[src/rtl/fpu_arbiter.sv]
// Round-robin arbiter sharing one multi-cycle start/done FPU among NREQ requesters,
// returning each result tagged with its requester ID and aborting hung operations.
module fpu_arbiter #(
    parameter  int unsigned NREQ    = 4,
    parameter  int unsigned TIMEOUT = 64,
    localparam int unsigned IDW     = $clog2(NREQ)
) (
    input  logic               clk,
    input  logic               rst,
    input  logic [NREQ-1:0]    req_valid,
    output logic [NREQ-1:0]    req_ready,
    input  logic [NREQ*32-1:0] req_a,
    input  logic [NREQ*32-1:0] req_b,
    input  logic [NREQ*2-1:0]  req_op,
    output logic               fpu_start,
    output logic [31:0]        fpu_a,
    output logic [31:0]        fpu_b,
    output logic [1:0]         fpu_op,
    input  logic               fpu_done,
    input  logic [31:0]        fpu_result,
    output logic               rsp_valid,
    input  logic               rsp_ready,
    output logic [IDW-1:0]     rsp_id,
    output logic [31:0]        rsp_data,
    output logic               rsp_err,
    output logic               busy
);
    localparam int unsigned TW   = (TIMEOUT > 2) ? $clog2(TIMEOUT) : 1;
    localparam logic [31:0] QNAN = 32'h7FC0_0000;

    typedef enum logic [1:0] {S_IDLE, S_ISSUE, S_WAIT, S_RESP} state_e;

    state_e          state_q;
    logic [IDW-1:0]  rr_ptr_q;
    logic [TW-1:0]   timer_q;
    logic            fpu_start_q;
    logic [31:0]     fpu_a_q;
    logic [31:0]     fpu_b_q;
    logic [1:0]      fpu_op_q;
    logic            rsp_valid_q;
    logic [IDW-1:0]  rsp_id_q;
    logic [31:0]     rsp_data_q;
    logic            rsp_err_q;
    logic            busy_q;

    logic [31:0]     a_arr  [NREQ];
    logic [31:0]     b_arr  [NREQ];
    logic [1:0]      op_arr [NREQ];
    logic            grant_vld;
    logic [IDW-1:0]  grant_id;
    logic [IDW-1:0]  rr_next;

    for (genvar g = 0; g < NREQ; g++) begin : g_unpack
        assign a_arr[g]  = req_a[g*32 +: 32];
        assign b_arr[g]  = req_b[g*32 +: 32];
        assign op_arr[g] = req_op[g*2 +: 2];
    end

    // First valid requester at or after the round-robin pointer, wrapping.
    always_comb begin
        grant_vld = 1'b0;
        grant_id  = '0;
        for (int unsigned k = 0; k < NREQ; k++) begin
            if (!grant_vld && req_valid[IDW'((32'(rr_ptr_q) + k) % NREQ)]) begin
                grant_vld = 1'b1;
                grant_id  = IDW'((32'(rr_ptr_q) + k) % NREQ);
            end
        end
    end

    // Ready is combinational so the handshake completes in the grant cycle.
    always_comb begin
        req_ready = '0;
        if (rst && state_q == S_IDLE && grant_vld) begin
            req_ready[grant_id] = 1'b1;
        end
    end

    assign rr_next = (rsp_id_q == IDW'(NREQ - 1)) ? '0 : rsp_id_q + IDW'(1);

    always_ff @(posedge clk or negedge rst) begin
        if (!rst) begin
            state_q     <= S_IDLE;
            rr_ptr_q    <= '0;
            timer_q     <= '0;
            fpu_start_q <= 1'b0;
            fpu_a_q     <= '0;
            fpu_b_q     <= '0;
            fpu_op_q    <= '0;
            rsp_valid_q <= 1'b0;
            rsp_id_q    <= '0;
            rsp_data_q  <= '0;
            rsp_err_q   <= 1'b0;
            busy_q      <= 1'b0;
        end else begin
            fpu_start_q <= 1'b0;
            unique case (state_q)
                S_IDLE: begin
                    if (grant_vld) begin
                        fpu_a_q     <= a_arr[grant_id];
                        fpu_b_q     <= b_arr[grant_id];
                        fpu_op_q    <= op_arr[grant_id];
                        rsp_id_q    <= grant_id;
                        fpu_start_q <= 1'b1;
                        busy_q      <= 1'b1;
                        state_q     <= S_ISSUE;
                    end
                end
                S_ISSUE: begin
                    timer_q <= '0;
                    state_q <= S_WAIT;
                end
                S_WAIT: begin
                    // A done arriving on the last allowed cycle still beats the abort.
                    if (fpu_done) begin
                        rsp_data_q  <= fpu_result;
                        rsp_err_q   <= 1'b0;
                        rsp_valid_q <= 1'b1;
                        state_q     <= S_RESP;
                    end else if (timer_q == TW'(TIMEOUT - 2)) begin
                        rsp_data_q  <= QNAN;
                        rsp_err_q   <= 1'b1;
                        rsp_valid_q <= 1'b1;
                        state_q     <= S_RESP;
                    end else begin
                        timer_q <= timer_q + TW'(1);
                    end
                end
                S_RESP: begin
                    if (rsp_ready) begin
                        rsp_valid_q <= 1'b0;
                        rr_ptr_q    <= rr_next;
                        busy_q      <= 1'b0;
                        state_q     <= S_IDLE;
                    end
                end
                default: state_q <= S_IDLE;
            endcase
        end
    end

    assign fpu_start = fpu_start_q;
    assign fpu_a     = fpu_a_q;
    assign fpu_b     = fpu_b_q;
    assign fpu_op    = fpu_op_q;
    assign rsp_valid = rsp_valid_q;
    assign rsp_id    = rsp_id_q;
    assign rsp_data  = rsp_data_q;
    assign rsp_err   = rsp_err_q;
    assign busy      = busy_q;

endmodule

[config.mk]
export PLATFORM = ihp-sg13g2
export DESIGN_NAME = fpu_arbiter
export DESIGN_NICKNAME = d
export VERILOG_FILES = /design/src/rtl/fpu_arbiter.sv
export SDC_FILE = /design/constraint.sdc
export NUM_CORES = 1
export LEC_CHECK = 0
export BUFFER_PORTS_ARGS = -buffer_cell sg13g2_buf_2
export CORE_UTILIZATION = 40
export CTS_BUF_LIST = sg13g2_buf_4
export CTS_CLUSTER_DIAMETER = 120
export DETAILED_ROUTE_END_ITERATION = 10
export PLACE_DENSITY = 0.73
export SYNTH_ARGS = -nofsm -noshare
export SYNTH_HDL_FRONTEND = slang
export SYNTH_SLANG_ARGS = --single-unit
[constraint.sdc]
create_clock -name clk -period 1.66 [get_ports clk]
set_input_delay 0.249 -clock clk [delete_from_list [all_inputs] [get_ports clk]]
set_output_delay 0.249 -clock clk [all_outputs]
set_load 0.02 [all_outputs]
After elaboration in Yosys (flattened, before gate mapping)
Index checks and enable logic that the tools add are counted.
{ "classes": {"bitwise": 1, "n_reduce_logical": 21, "n_addsub": 5, "magnitude_cmp": 7, "mux": 48, "n_eq_ne": 10} }
{ "ops": {"columns": ["operator", "n"], "rows": [
  ["$mux 32", 6],
  ["$bmux 32 s2", 2],
  ["$mux 2", 11],
  ["$mux 1", 16],
  ["$lt 2x3->1 const B", 5],
  ["$mux 6", 2],
  ["$pmux 6 s2", 1],
  ["$reduce_and 3->1", 4],
  ["$bmux 1 s2", 4],
  ["$ne 2x2->1 const B", 4],
  ["$pmux 2 s4", 1],
  ["$reduce_bool 2->1", 4],
  ["$add 6x1->6 const B", 1],
  ["$eq 2x2->1 const B", 3],
  ["$eq 6x6->1 const B", 1],
  ["$logic_and 1x1->1", 6],
  ["$reduce_and 2->1", 3],
  ["$add 2x1->2 const B", 2],
  ["$add 2x2->2 const B", 2],
  ["$bmux 2 s2", 1],
  ["$mux 4", 1],
  ["$pmux 1 s2", 2],
  ["$ge 3x3->1 const B", 1],
  ["$logic_not 1->1", 3],
  ["6 further kinds", 6]
]} }
{ "word_totals": {"in_bits": 304, "reg_bits": 114, "word_cells": 104} }

Longest topological paths before layout
Gate-level depths: netlist of run 1.
{ "depth": {"word_depth": 17, "mapped_depth": 9, "mapped_depth_nobuf": 6} }

Worst setup path before layout of run 1
OpenSTA, ideal clock, no wires.
{ "synth_timing": {"path_type": "in2reg", "start": "in req_valid[0]", "end": "reg fpu_a_q[10] (netlist: fpu_a[10])", "required_ns": 1.541, "t_arrival_ns": 1.179, "path_buffers": 4, "stages": 9, "slack_ns": 0.362, "path_cell_list": "buf_16 -> nor2b_2 -> a21o_1 -> a221oi_1 -> buf_4 -> buf_16 -> buf_16 -> mux2_1 -> a21o_1"} }
{ "synth_between": {"elab_chain_len": 16, "word_cells_on_any_way": 27, "cone_classes": "19 x mux; 1 x bitwise; 7 x reduce/logical"} }
{ "synth_rtl": {"columns": ["element", "line_no", "source"], "rows": [
  ["start: declaration", "10", "input logic [NREQ-1:0] req_valid,"],
  ["$bmux 1 s2", "64", "if (!grant_vld && req_valid[IDW'((32'(rr_ptr_q) + k) % NREQ)]) begin"],
  ["$mux 1 (not written as such)", "64", null],
  ["$mux 1", "64", null],
  ["$logic_not 1->1", "64", null],
  ["$logic_and 1x1->1", "64", null],
  ["$mux 1", "64", null],
  ["$logic_not 1->1", "64", null],
  ["$logic_and 1x1->1", "64", null],
  ["$mux 1", "64", null],
  ["$logic_not 1->1", "64", null],
  ["$logic_and 1x1->1", "64", null],
  ["$mux 2", "64", null],
  ["$not 2->3 (not written as such)", "100", "fpu_a_q <= a_arr[grant_id];"],
  ["$bmux 32 s2", "100", null],
  ["$mux 32 (not written as such) (2 in a row)", "100", null],
  ["end signal: assignment", "100", null],
  ["end: declaration", "37", "logic [31:0] fpu_a_q;"]
]} }
Parallel ways exist; a longest one is shown, timed or not. The select of a mux whose other input is x is not followed.
A chain may end at the register's enable or synchronous reset.

Worst setup path after layout of run 1
{ "layout_timing": {"start": "reg state_q[1]", "end": "reg state_q[0]"} }
{ "layout_between": {"elab_chain_len": 3, "word_cells_on_any_way": 9, "cone_classes": "6 x eq/ne; 1 x mux; 2 x reduce/logical"} }
{ "layout_rtl": {"columns": ["element", "line_no", "source"], "rows": [
  ["start: declaration", "33", "state_e state_q;"],
  ["start signal: assignment", "83", "state_q <= S_IDLE;"],
  ["start signal: assignment", "106", "state_q <= S_ISSUE;"],
  ["start signal: assignment", "111", "state_q <= S_WAIT;"],
  ["$eq 2x2->1 or $logic_not 2->1 (tied branches)", "97", "unique case (state_q)"],
  ["$ne 3x3->1 (no line) or $ne 2x2->1 (tied branches)", null, null],
  ["$reduce_and 3->1 (no line)", null, null]
]} }
Parallel ways exist; a longest one is shown, timed or not.

==> results of run 1 <==
## how the worst max path moves through the flow
stage / startpoint / to / slack (ns) / cells past startpoint
2_1_floorplan: req_valid[0] / fpu_a[10] / 0.36 / 9
3_3_place_gp: req_valid[0] / fpu_b[2] / 0.07 / 8
3_5_place_dp: req_valid[0] / fpu_b[5] / 0.03 / 8
4_1_cts: rr_ptr_q[1] / req_ready[1] / 0.004 / 6
5_1_grt: state_q[1] / state_q[0] / -0.05 / 17
6_report: state_q[1] / state_q[0] / 0.06 / 17
## report_power, final
group	switching, uW	total, uW	internal (uW)
Combinational	3270	5910	2640
Sequential	420	5650	5230
Clock	846	1950	1100
## state kept, by name, summed over array words and instances (netlist names), 2 cells and up
name	flops
fpu_a	32
fpu_b	32
rsp_data	32
timer_q	6
fpu_op	2
rr_ptr_q	2
rsp_id	2
state_q	2
## metrics by stage
step / cells / hold WS [ns]
after detailed placement: 1348 / 0.283
after global routing: 1448 / 0.000884
after global placement: 1348 / 0.277
after CTS: 1415 / 0.000651
after floorplan: 882 / 0.299
final: 1448 / 0.0316
## worst max-delay path, cell delays in order, from the launching register on
cell      delay (ns)
dfrbpq_2        0.23
nor2_2          0.07
nand2b_1        0.15
buf_1           0.11
buf_1           0.06
buf_1           0.06
buf_1           0.06
buf_1           0.06
buf_1           0.08
buf_1           0.08
buf_1           0.07
buf_1           0.06
buf_1           0.07
buf_1           0.06
buf_1           0.06
buf_1           0.06
o21ai_1         0.04
nand2b_1        0.09
## repair_timing
item	in CTS	in global routing
setup endpoints to repair	3	18
hold endpoints to repair	2	16
gates resized for setup	4	9
setup buffers	3	17
pin swaps	0	2
hold buffers	2	16
## layer usage
metal | GRT usage [%] | part of all wire (%) | up-vias
Metal5 | 0 | 0.032 | -
Metal4 | 0.297 | 5.7 | 6
Metal3 | 18.0 | 43 | 329
Metal2 | 29.8 | 51 | 3943
Metal1 | - | - | 4223
## cell type report
class / count / area (um^2) / area share [%]
multi-input cells: 641 / 6500 / 35.4
clock inverters: 14 / 76.2 / 0.414
clock buffers: 49 / 711 / 3.87
repair buffers: 580 / 5230 / 28.5
flip-flops and latches: 114 / 5590 / 30.4
inverters: 50 / 278 / 1.51
## synthesized netlist by cell type, types with 7 or more instances
cell type | n | area share [%]
mux2_2 | 7 | 1.0
buf_4 | 22 | 2.4
nor2b_1 | 7 | 0.47
a21oi_1 | 167 | 11
mux2_1 | 60 | 8.1
nand2_1 | 38 | 2.1
buf_2 | 33 | 2.2
buf_1 | 12 | 0.65
o21ai_1 | 42 | 2.8
a22oi_1 | 32 | 2.6
dfrbpq_1 | 114 | 42
inv_1 | 49 | 2.0
a21o_1 | 71 | 6.7
nand2b_1 | 48 | 3.3
nor2_1 | 142 | 7.7
## kinds of logic (layout without fill, tap and decap cells)
family | count (synthesis) | count (layout) | synth area share, %
XOR/XNOR | 1 | 1 | 0.108
AO/OA/AOI/OAI | 316 | 316 | 23.9
buffers and inverters | 127 | 693 | 9.92
flip-flops | 114 | 114 | 41.7
AND/OR/NAND/NOR | 257 | 257 | 15.2
multiplexers | 67 | 67 | 9.17
==> qor.yml, run 1 <==
global_routing:
  grtUsageTotal_pct: 11.7
  grt_pass1_wl_um: 62400
  grt_max_degree: 17
  antenna_found_initial: 0
  grt_overflow: 0
  grt_pass1_vias: 8553
place:
  post-dp-hpwl_um: 35100
  pre_cts_ws_ns: 0.0275
  gp_congestion: 0.628
  dpl_cell_area_um2: 17100
  port_buffers: 411
pwr:
  peakVddDrop_mv: 11.0
  p_leak_uw: 1.03
  power_uw: 13500
  p_per_area_nw_per_um2: 734
clock_tree:
  cts_inserted_buffers: 49
  cts.htree.levels: 5
  cts_tree: "done"
  clock-sinks: 114
  clkTransAtPathRegs_ns: 0.04
  cts-root-buf: "buf_4"
  clock_path_buffers: 3
  clk-insertion-delay-late_ns: 0.40
critical_path:
  start_kind: "flip-flop"
  reg2reg_from: "state_q[1]"
  reg2reg_slack_ns: 0.06
  r2r-end: "state_q[0]"
  cp_max_fo: 8
  critPathKind: "reg -> reg"
  crit_path_end_kind: "flip-flop"
  worstPathRequired_ns: 1.93
  crit_arrival_ns: 1.86
  reg2reg_depth: 17
timing:
  slew_violations: 0
  slew_headroom_pct: 87.7
  fmax_mhz: 627
  post-route-period-util_pct: 96.1
  fin_skew_ns: 0.0133
  rsz0062_at_grt: "yes"
  fin_crit_ns: 1.60
  setup_tns_ns: 0
  hold_violations: 0
  finalSetupViolCount: 0
  drv_fanout: 1
  fin_ws_ns: 0.0645
  worst-slew-pin-transition_ns: 0.308
yosys:
  syn_avg_cell_area_um2: 15.2
  netlist_area_um2: 13400
  synth_ff_type: "dfrbpq_1"
  synth-seq-area-share_pct: 41.7
  synth-seq-cells: 114
  synthCells: 882
  synth_warnings: 1
  syn_nets: 1186
  ys_types: 29
finish:
  area_delta_synth_final_pct: 37.3
  stdcell_area_um2: 18400
  final_common_cell: "buf_2"
  fillers: 1915
  utilization_pct: 55.6
  layout-drive-gt1-share_pct: 35.4
  nNetsFinal: 1740
  n_antenna_cell: 0
  layout_common_cells: "buf_2, a21oi_1, nor2_1, buf_1, dfrbpq_1"
drt:
  vias: 8501
  drt-initial-drc-count: 640
  routed_wl_um: 43500
  drtAntennaViolNets: 0
  metal4WireLength_um: 2470
  wl_metal2_um: 22300
  dr_wl_metal3_um: 18700
  avgViaCountPerCell: 5.87
  drt-pass1-iter-count: 5
  drc: 0
  wl_per_cell_um: 30.0
min_path:
  holdCritStartpoint: "fpu_result[28]"
  hold_class: "in -> reg"
  worstHoldEndpoint: "rsp_data[28]"
  hold_depth: 3
floorplan:
  core_um2: 33100
  rows: 48
  taps: 0
  die_area_um2: 47500
  die_h_um: 218
  pin_count: 412
  initial_core_util_pct: 40.5
  die_width_um: 218
status:
  violations: "fanout limit"
  outcome: "complete, but fails checks"
run:
  drv_cap: 0
Note: power is estimated with default switching activity, not from simulation.
==> run 2: changes to the inputs <==
- PLACE_DENSITY: 0.73 -> 0.79
==> run 2 against run 1 <==
Non-clock buffer count down 10. Worst setup slack worse by 0.0068 ns. Highest routed layer unchanged. Via count up 0.19%. Sequential share of layout area up 0.17 points. The run still ends with fanout limit unresolved. Clock power about the same. Combinational power down 2%. Die area unchanged. Power down 0.68%. Sequential power about the same. Global-route usage down 0.21 points. Sequential cell count unchanged.
==> qor.yml, run 2 (synthesized netlist as in run 1, its figures left out) <==
floorplan:
  die_h_um: 218  # unchanged
  die_width_um: 218  # unchanged
  taps: 0  # unchanged
  pin_count: 412  # unchanged
  initial_core_util_pct: 40.5  # unchanged
  die_area_um2: 47500  # unchanged
  core_um2: 33100  # unchanged
  rows: 48  # unchanged
clock_tree:
  cts_tree: "done"  # unchanged
  cts-root-buf: "buf_4"  # unchanged
  cts_inserted_buffers: 49  # unchanged
  cts.htree.levels: 5  # unchanged
  clock_path_buffers: 3  # unchanged
  clock-sinks: 114  # unchanged
  clkTransAtPathRegs_ns: 0.05  # was 0.04 ns
  clk-insertion-delay-late_ns: 0.39  # was 0.40 ns
drt:
  drt-initial-drc-count: 564  # was 640
  routed_wl_um: 43400  # was 43500 um
  avgViaCountPerCell: 5.92  # was 5.87
  highest_layer: "Metal5"  # unchanged
  drtAntennaViolNets: 0  # unchanged
  drc: 0  # unchanged
  vias: 8517  # was 8501
  drt-pass1-iter-count: 5  # unchanged
  dr_wl_metal3_um: 18400  # was 18700 um
  wl_per_cell_um: 30.2  # was 30.0 um
  wl_metal2_um: 22800  # was 22300 um
  metal4WireLength_um: 2210  # was 2470 um
finish:
  layout-drive-gt1-share_pct: 34.9  # was 35.4%
  area_delta_synth_final_pct: 36.5  # was 37.3%
  layout_common_cells: "buf_2, a21oi_1, nor2_1, buf_1, dfrbpq_1"  # unchanged
  n_antenna_cell: 0  # unchanged
  final_common_cell: "buf_2"  # unchanged
  nNetsFinal: 1730  # was 1740
  final_cells: 1438  # was 1448
global_routing:
  grtUsageTotal_pct: 11.5  # was 11.7%
  grt_overflow: 0  # unchanged
  grt_max_degree: 17  # unchanged
  grt_pass1_wl_um: 61700  # was 62400 um
  grt_pass1_vias: 8376  # was 8553
  antenna_found_initial: 0  # unchanged
timing:
  whs_ns: 0.0432  # was 0.0316 ns
  drv_fanout: 1  # unchanged
  slew_headroom_pct: 87.8  # was 87.7%
  slew_violations: 0  # unchanged
  finalSetupViolCount: 0  # unchanged
  fin_skew_ns: 0.0122  # was 0.0133 ns
  fin_crit_ns: 1.60  # about the same
  rsz0062_at_grt: "yes"  # unchanged
  hold_violations: 0  # unchanged
  setup_tns_ns: 0  # unchanged
  post-route-period-util_pct: 96.5  # was 96.1%
  fmax_mhz: 624  # was 627 MHz
  worst-slew-pin-transition_ns: 0.305  # was 0.308 ns
status:
  violations: "fanout limit"  # unchanged
  outcome: "complete, but fails checks"  # unchanged
pwr:
  p_clk_share_pct: 14.5  # was 14.4%
  share_comb_of_total_power_pct: 43.3  # was 43.8%
  peakVddDrop_mv: 7.99  # was 11.0 mV
  p_per_area_nw_per_um2: 734  # about the same
  p_leak_uw: 1.04  # was 1.03 uW
  power_uw: 13400  # was 13500 uW
  internal_power_uw: 8890  # was 8970 uW
  switching_share_pct: 33.7  # was 33.6%
  p_switching_uw: 4520  # was 4540 uW
  p_seq_share_pct: 42.2  # was 41.8%
critical_path:
  cp_max_fo: 4  # was 8
  worstPathRequired_ns: 1.41  # was 1.93 ns
  critPathKind: "reg -> out"  # was reg -> reg
  crit_path_end_kind: "primary output"  # was flip-flop
  crit_arrival_ns: 1.35  # was 1.86 ns
  reg2reg_depth: 8  # was 17
  start_kind: "flip-flop"  # unchanged
place:
  post-dp-hpwl_um: 34700  # was 35100 um
  gp_congestion: 0.618  # was 0.628
  dp.cells: 1349  # was 1348
  port_buffers: 411  # unchanged
run:
  drv_cap: 0  # unchanged
min_path:
  hold_depth: 3  # unchanged
  hold_class: "in -> reg"  # unchanged
==> run 2: cell types whose count changed in the layout (fill, tap and decap cells not counted), sizes merged <==
cell | previous run | this run
dlygate4sd3 | 18 | 21
buf | 611 | 598
==> run 2: final cells by class <==
cell class / count / area (um^2)
flip-flops and latches: 114 / 5590
inverters: 50 / 278
fillers: 1873 / 14800
clock inverters: 14 / 76.2
repair buffers: 570 / 5130
multi-input cells: 641 / 6500
clock buffers: 49 / 711
==> run 2: worst max-delay path, cell delays in order (launching register included) <==
cell and delay, ns:
dfrbpq_2 0.20, buf_2 0.09, a21o_1 0.11, a221oi_1 0.18, buf_2 0.15, nor2b_2 0.12, buf_2 0.11
==> run 2: power by group through the flow <==
stage,clock [uW],sequential (uW),combinational (uW)
2_1_floorplan,0,6150,3440
3_3_place_gp,0,5640,5560
3_5_place_dp,0,5680,5660
4_1_cts,1950,5640,5710
5_1_grt,2120,5730,6340
6_report,1950,5660,5810
==> run 2: worst paths after layout <==
kind,end,slack (ns),startpoint
min in group asynchronous,rsp_data[26],0.09,rst
worst min-delay path,rsp_data[24],0.04,fpu_result[24]
worst max-delay path,req_ready[1],0.06,rr_ptr_q[1]
max in group asynchronous,fpu_a[12],0.91,rst
worst min register to register,rsp_err,0.30,rsp_err
worst max register to register,fpu_a[0],0.13,rr_ptr_q[1]
==> run 2: metal layers <==
layer   track usage [%]  up-vias
Metal5                0        -
Metal4            0.306        2
Metal3             17.8      310
Metal2             29.2     4001
Metal1                -     4204
==> run 2: what timing repair did <==
| action | CTS | global route |
|---|---|---|
| pin swaps | 0 | 1 |
| endpoints found under the hold margin | 2 | 19 |
| hold buffers | 2 | 19 |
| gates cloned | 0 | 0 |
| endpoints found under the setup margin | 4 | 4 |
| resized for setup | 3 | 8 |
| setup buffers | 1 | 4 |
==> run 2: stage by stage <==
stage,util [%],setup slack (ns),instance area [um^2]
2_1_floorplan,-,0.362,13400
3_3_place_gp,51.6,0.0902,17100
3_5_place_dp,51.6,0.0371,17100
4_1_cts,54.2,0.00237,17900
5_1_grt,55.2,-0.0324,18300
6_report,55.2,0.0576,18300
==> run 3: changes to the inputs <==
- PLACE_DENSITY: 0.79 -> 0.82
- clock period: 1.66 -> 1.3 ns (I/O delays scaled with it)
==> run 3 against run 2 <==
Clock-buffer cell count unchanged. The flow finishes with violations (fanout limit, setup timing). Hold slack got worse by 0.019 ns. Clock skew decreased by 0.0012 ns. Global-route usage increased by 1.0 points. Power increased by 43%. Sequential share of layout area decreased by 2.8 points.
==> qor.yml, run 3 (synthesized netlist as in run 1, its figures left out) <==
finish:
  nNetsFinal: 1770  # was 1730
  multi_input_area_um2: 6640  # was 6500 um^2
  layout_common_cells: "buf_2, a21oi_1, nor2_1, dfrbpq_1, a21o_1"  # was buf_2, a21oi_1, nor2_1, buf_1, dfrbpq_1
  layout-drive-gt1-share_pct: 41.9  # was 34.9%
  final_cells: 1478  # was 1438
  n_antenna_cell: 0  # unchanged
  area_delta_synth_final_pct: 50.3  # was 36.5%
  final_common_cell: "buf_2"  # unchanged
  utilization_pct: 60.8  # was 55.2%
  ff_latch_area_um2: 5590  # about the same
  fillers: 1692  # was 1873
timing:
  drv_fanout: 1  # unchanged
  slew_headroom_pct: 89.7  # was 87.8%
  setup_tns_ns: -3.74  # was 0 ns
  fmax_mhz: 664
  fin_skew_ns: 0.0109  # was 0.0122 ns
  whs_ns: 0.0245  # was 0.0432 ns
  finalSetupViolCount: 65  # was 0
  slew_violations: 0  # unchanged
  fin_crit_ns: 1.51
  hold_violations: 0  # unchanged
  fin_ws_ns: -0.207  # was 0.0576 ns
  post-route-period-util_pct: 116
  worst-slew-pin-transition_ns: 0.258  # was 0.305 ns
  rsz0062_at_grt: "yes"  # unchanged
pwr:
  p_seq_share_pct: 37.9  # was 42.2%
  p_leak_uw: 0.992  # was 1.04 uW
  share_comb_of_total_power_pct: 49.0  # was 43.3%
  p_clk_share_pct: 13.1  # was 14.5%
  switching_share_pct: 33.0  # was 33.7%
  peakVddDrop_mv: 15.7  # was 7.99 mV
  p_per_area_nw_per_um2: 950  # was 734 nW/um^2
  internal_power_uw: 12800  # was 8890 uW
  p_switching_uw: 6320  # was 4520 uW
drt:
  drt-pass1-iter-count: 4  # was 5
  dr_wl_metal3_um: 19200  # was 18400 um
  avgViaCountPerCell: 5.98  # was 5.92
  routed_wl_um: 46500  # was 43400 um
  wl_metal2_um: 23900  # was 22800 um
  drtAntennaViolNets: 0  # unchanged
  vias: 8834  # was 8517
  metal4WireLength_um: 3410  # was 2210 um
  wl_per_cell_um: 31.5  # was 30.2 um
  drt-initial-drc-count: 535  # was 564
  drc: 0  # unchanged
status:
  outcome: "complete, but fails checks"  # unchanged
  violations: "fanout limit, setup timing"  # was fanout limit
clock_tree:
  cts_tree: "done"  # unchanged
  cts.htree.levels: 5  # unchanged
  clkTransAtPathRegs_ns: 0.04  # was 0.05 ns
  clock-sinks: 114  # unchanged
  clk-insertion-delay-late_ns: 0.39  # about the same
  clock_path_buffers: 3  # unchanged
  cts-root-buf: "buf_4"  # unchanged
  cts_inserted_buffers: 49  # unchanged
global_routing:
  grt_pass1_vias: 8794  # was 8376
  grt_max_degree: 17  # unchanged
  grtUsageTotal_pct: 12.5  # was 11.5%
  grt_pass1_wl_um: 66700  # was 61700 um
  antenna_found_initial: 0  # unchanged
  grt_overflow: 0  # unchanged
floorplan:
  die_width_um: 218  # unchanged
  die_area_um2: 47500  # unchanged
  pin_count: 412  # unchanged
  die_h_um: 218  # unchanged
  core_um2: 33100  # unchanged
  initial_core_util_pct: 40.5  # unchanged
  taps: 0  # unchanged
  rows: 48  # unchanged
min_path:
  hold_class: "in -> reg"  # unchanged
place:
  dp.cells: 1364  # was 1349
  post-dp-hpwl_um: 35900  # was 34700 um
  port_buffers: 411  # unchanged
  gp_congestion: 0.635  # was 0.618
critical_path:
  crit_start: "rr_ptr_q[1]"  # unchanged
  reg2reg_slack_ns: -0.10  # was 0.13 ns
  critPathKind: "reg -> out"  # unchanged
  reg2reg_depth: 11  # was 8
  reg2reg_from: "rr_ptr_q[1]"  # unchanged
  crit_arrival_ns: 1.31  # was 1.35 ns
  cp_max_fo: 3  # was 4
  crit_path_end_kind: "primary output"  # unchanged
  r2r-end: "fpu_a[30]"  # was fpu_a[0]
  start_kind: "flip-flop"  # unchanged
  worstPathRequired_ns: 1.11  # was 1.41 ns
  crit_end: "req_ready[1]"  # unchanged
run:
  drv_cap: 0  # unchanged
-- run 3: changes by cell type in the layout (fill, tap and decap cells not counted), sizes merged --
cell	change
dlygate4sd3	+9
buf	+31
-- run 3: layout make-up --
type | count | area share [%]
clock inverters | 14 | 0.379
inverters | 50 | 1.40
clock buffers | 49 | 3.53
repair buffers | 610 | 33.9
multi-input cells | 641 | 33.0
flip-flops and latches | 114 | 27.8
-- run 3: how the worst min path moves through the flow --
stage | from | endpoint | cells past startpoint
floorplan | rst | busy | 0
global placement | rsp_valid | rsp_valid | 2
detailed placement | rsp_valid | rsp_valid | 2
CTS | fpu_result[8] | rsp_data[8] | 3
global route | fpu_result[8] | rsp_data[8] | 3
finish | fpu_result[8] | rsp_data[8] | 3
-- run 3: metal layers --
metal	vias up	GRT usage [%]	part of all wire (%)
Metal1	4285	-	-
Metal2	4143	32.2	51
Metal3	404	18.1	41
Metal4	2	1.46	7.3
Metal5	-	0	0.013
-- run 3: stage by stage --
step / setup WS [ns] / total power, uW / cell area, um^2
2_1_floorplan: 0.0561 / 12200 / 13400
3_3_place_gp: -0.178 / 15100 / 17900
5_1_grt: -0.312 / 20100 / 20100
4_1_cts: -0.235 / 18500 / 19700
6_report: -0.207 / 19100 / 20100
3_5_place_dp: -0.170 / 15400 / 17900
-- run 3: worst max-delay path: stages (launching register included) --
cell	delay, ns
dfrbpq_2	0.21
buf_8	0.08
a21o_1	0.10
a221oi_1	0.17
buf_4	0.16
nor2b_2	0.10
buf_2	0.10
-- run 3: power groups by stage --
stage               sequential (uW)  clock [uW]  combinational (uW)
floorplan                      7850           0                4390
global placement               7180           0                7930
detailed placement             7220           0                8130
CTS                            7200        2490                8820
global route                   7340        2730               10000
finish                         7240        2510                9380
-- run 3: timing repair --
item | in CTS | in global routing
endpoints found under the hold margin | 29 | 1
gates cloned | 0 | 0
endpoints found under the setup margin | 68 | 89
pin swaps | 8 | 13
hold buffers | 29 | 1
gates resized for setup | 55 | 63
setup buffers | 22 | 18
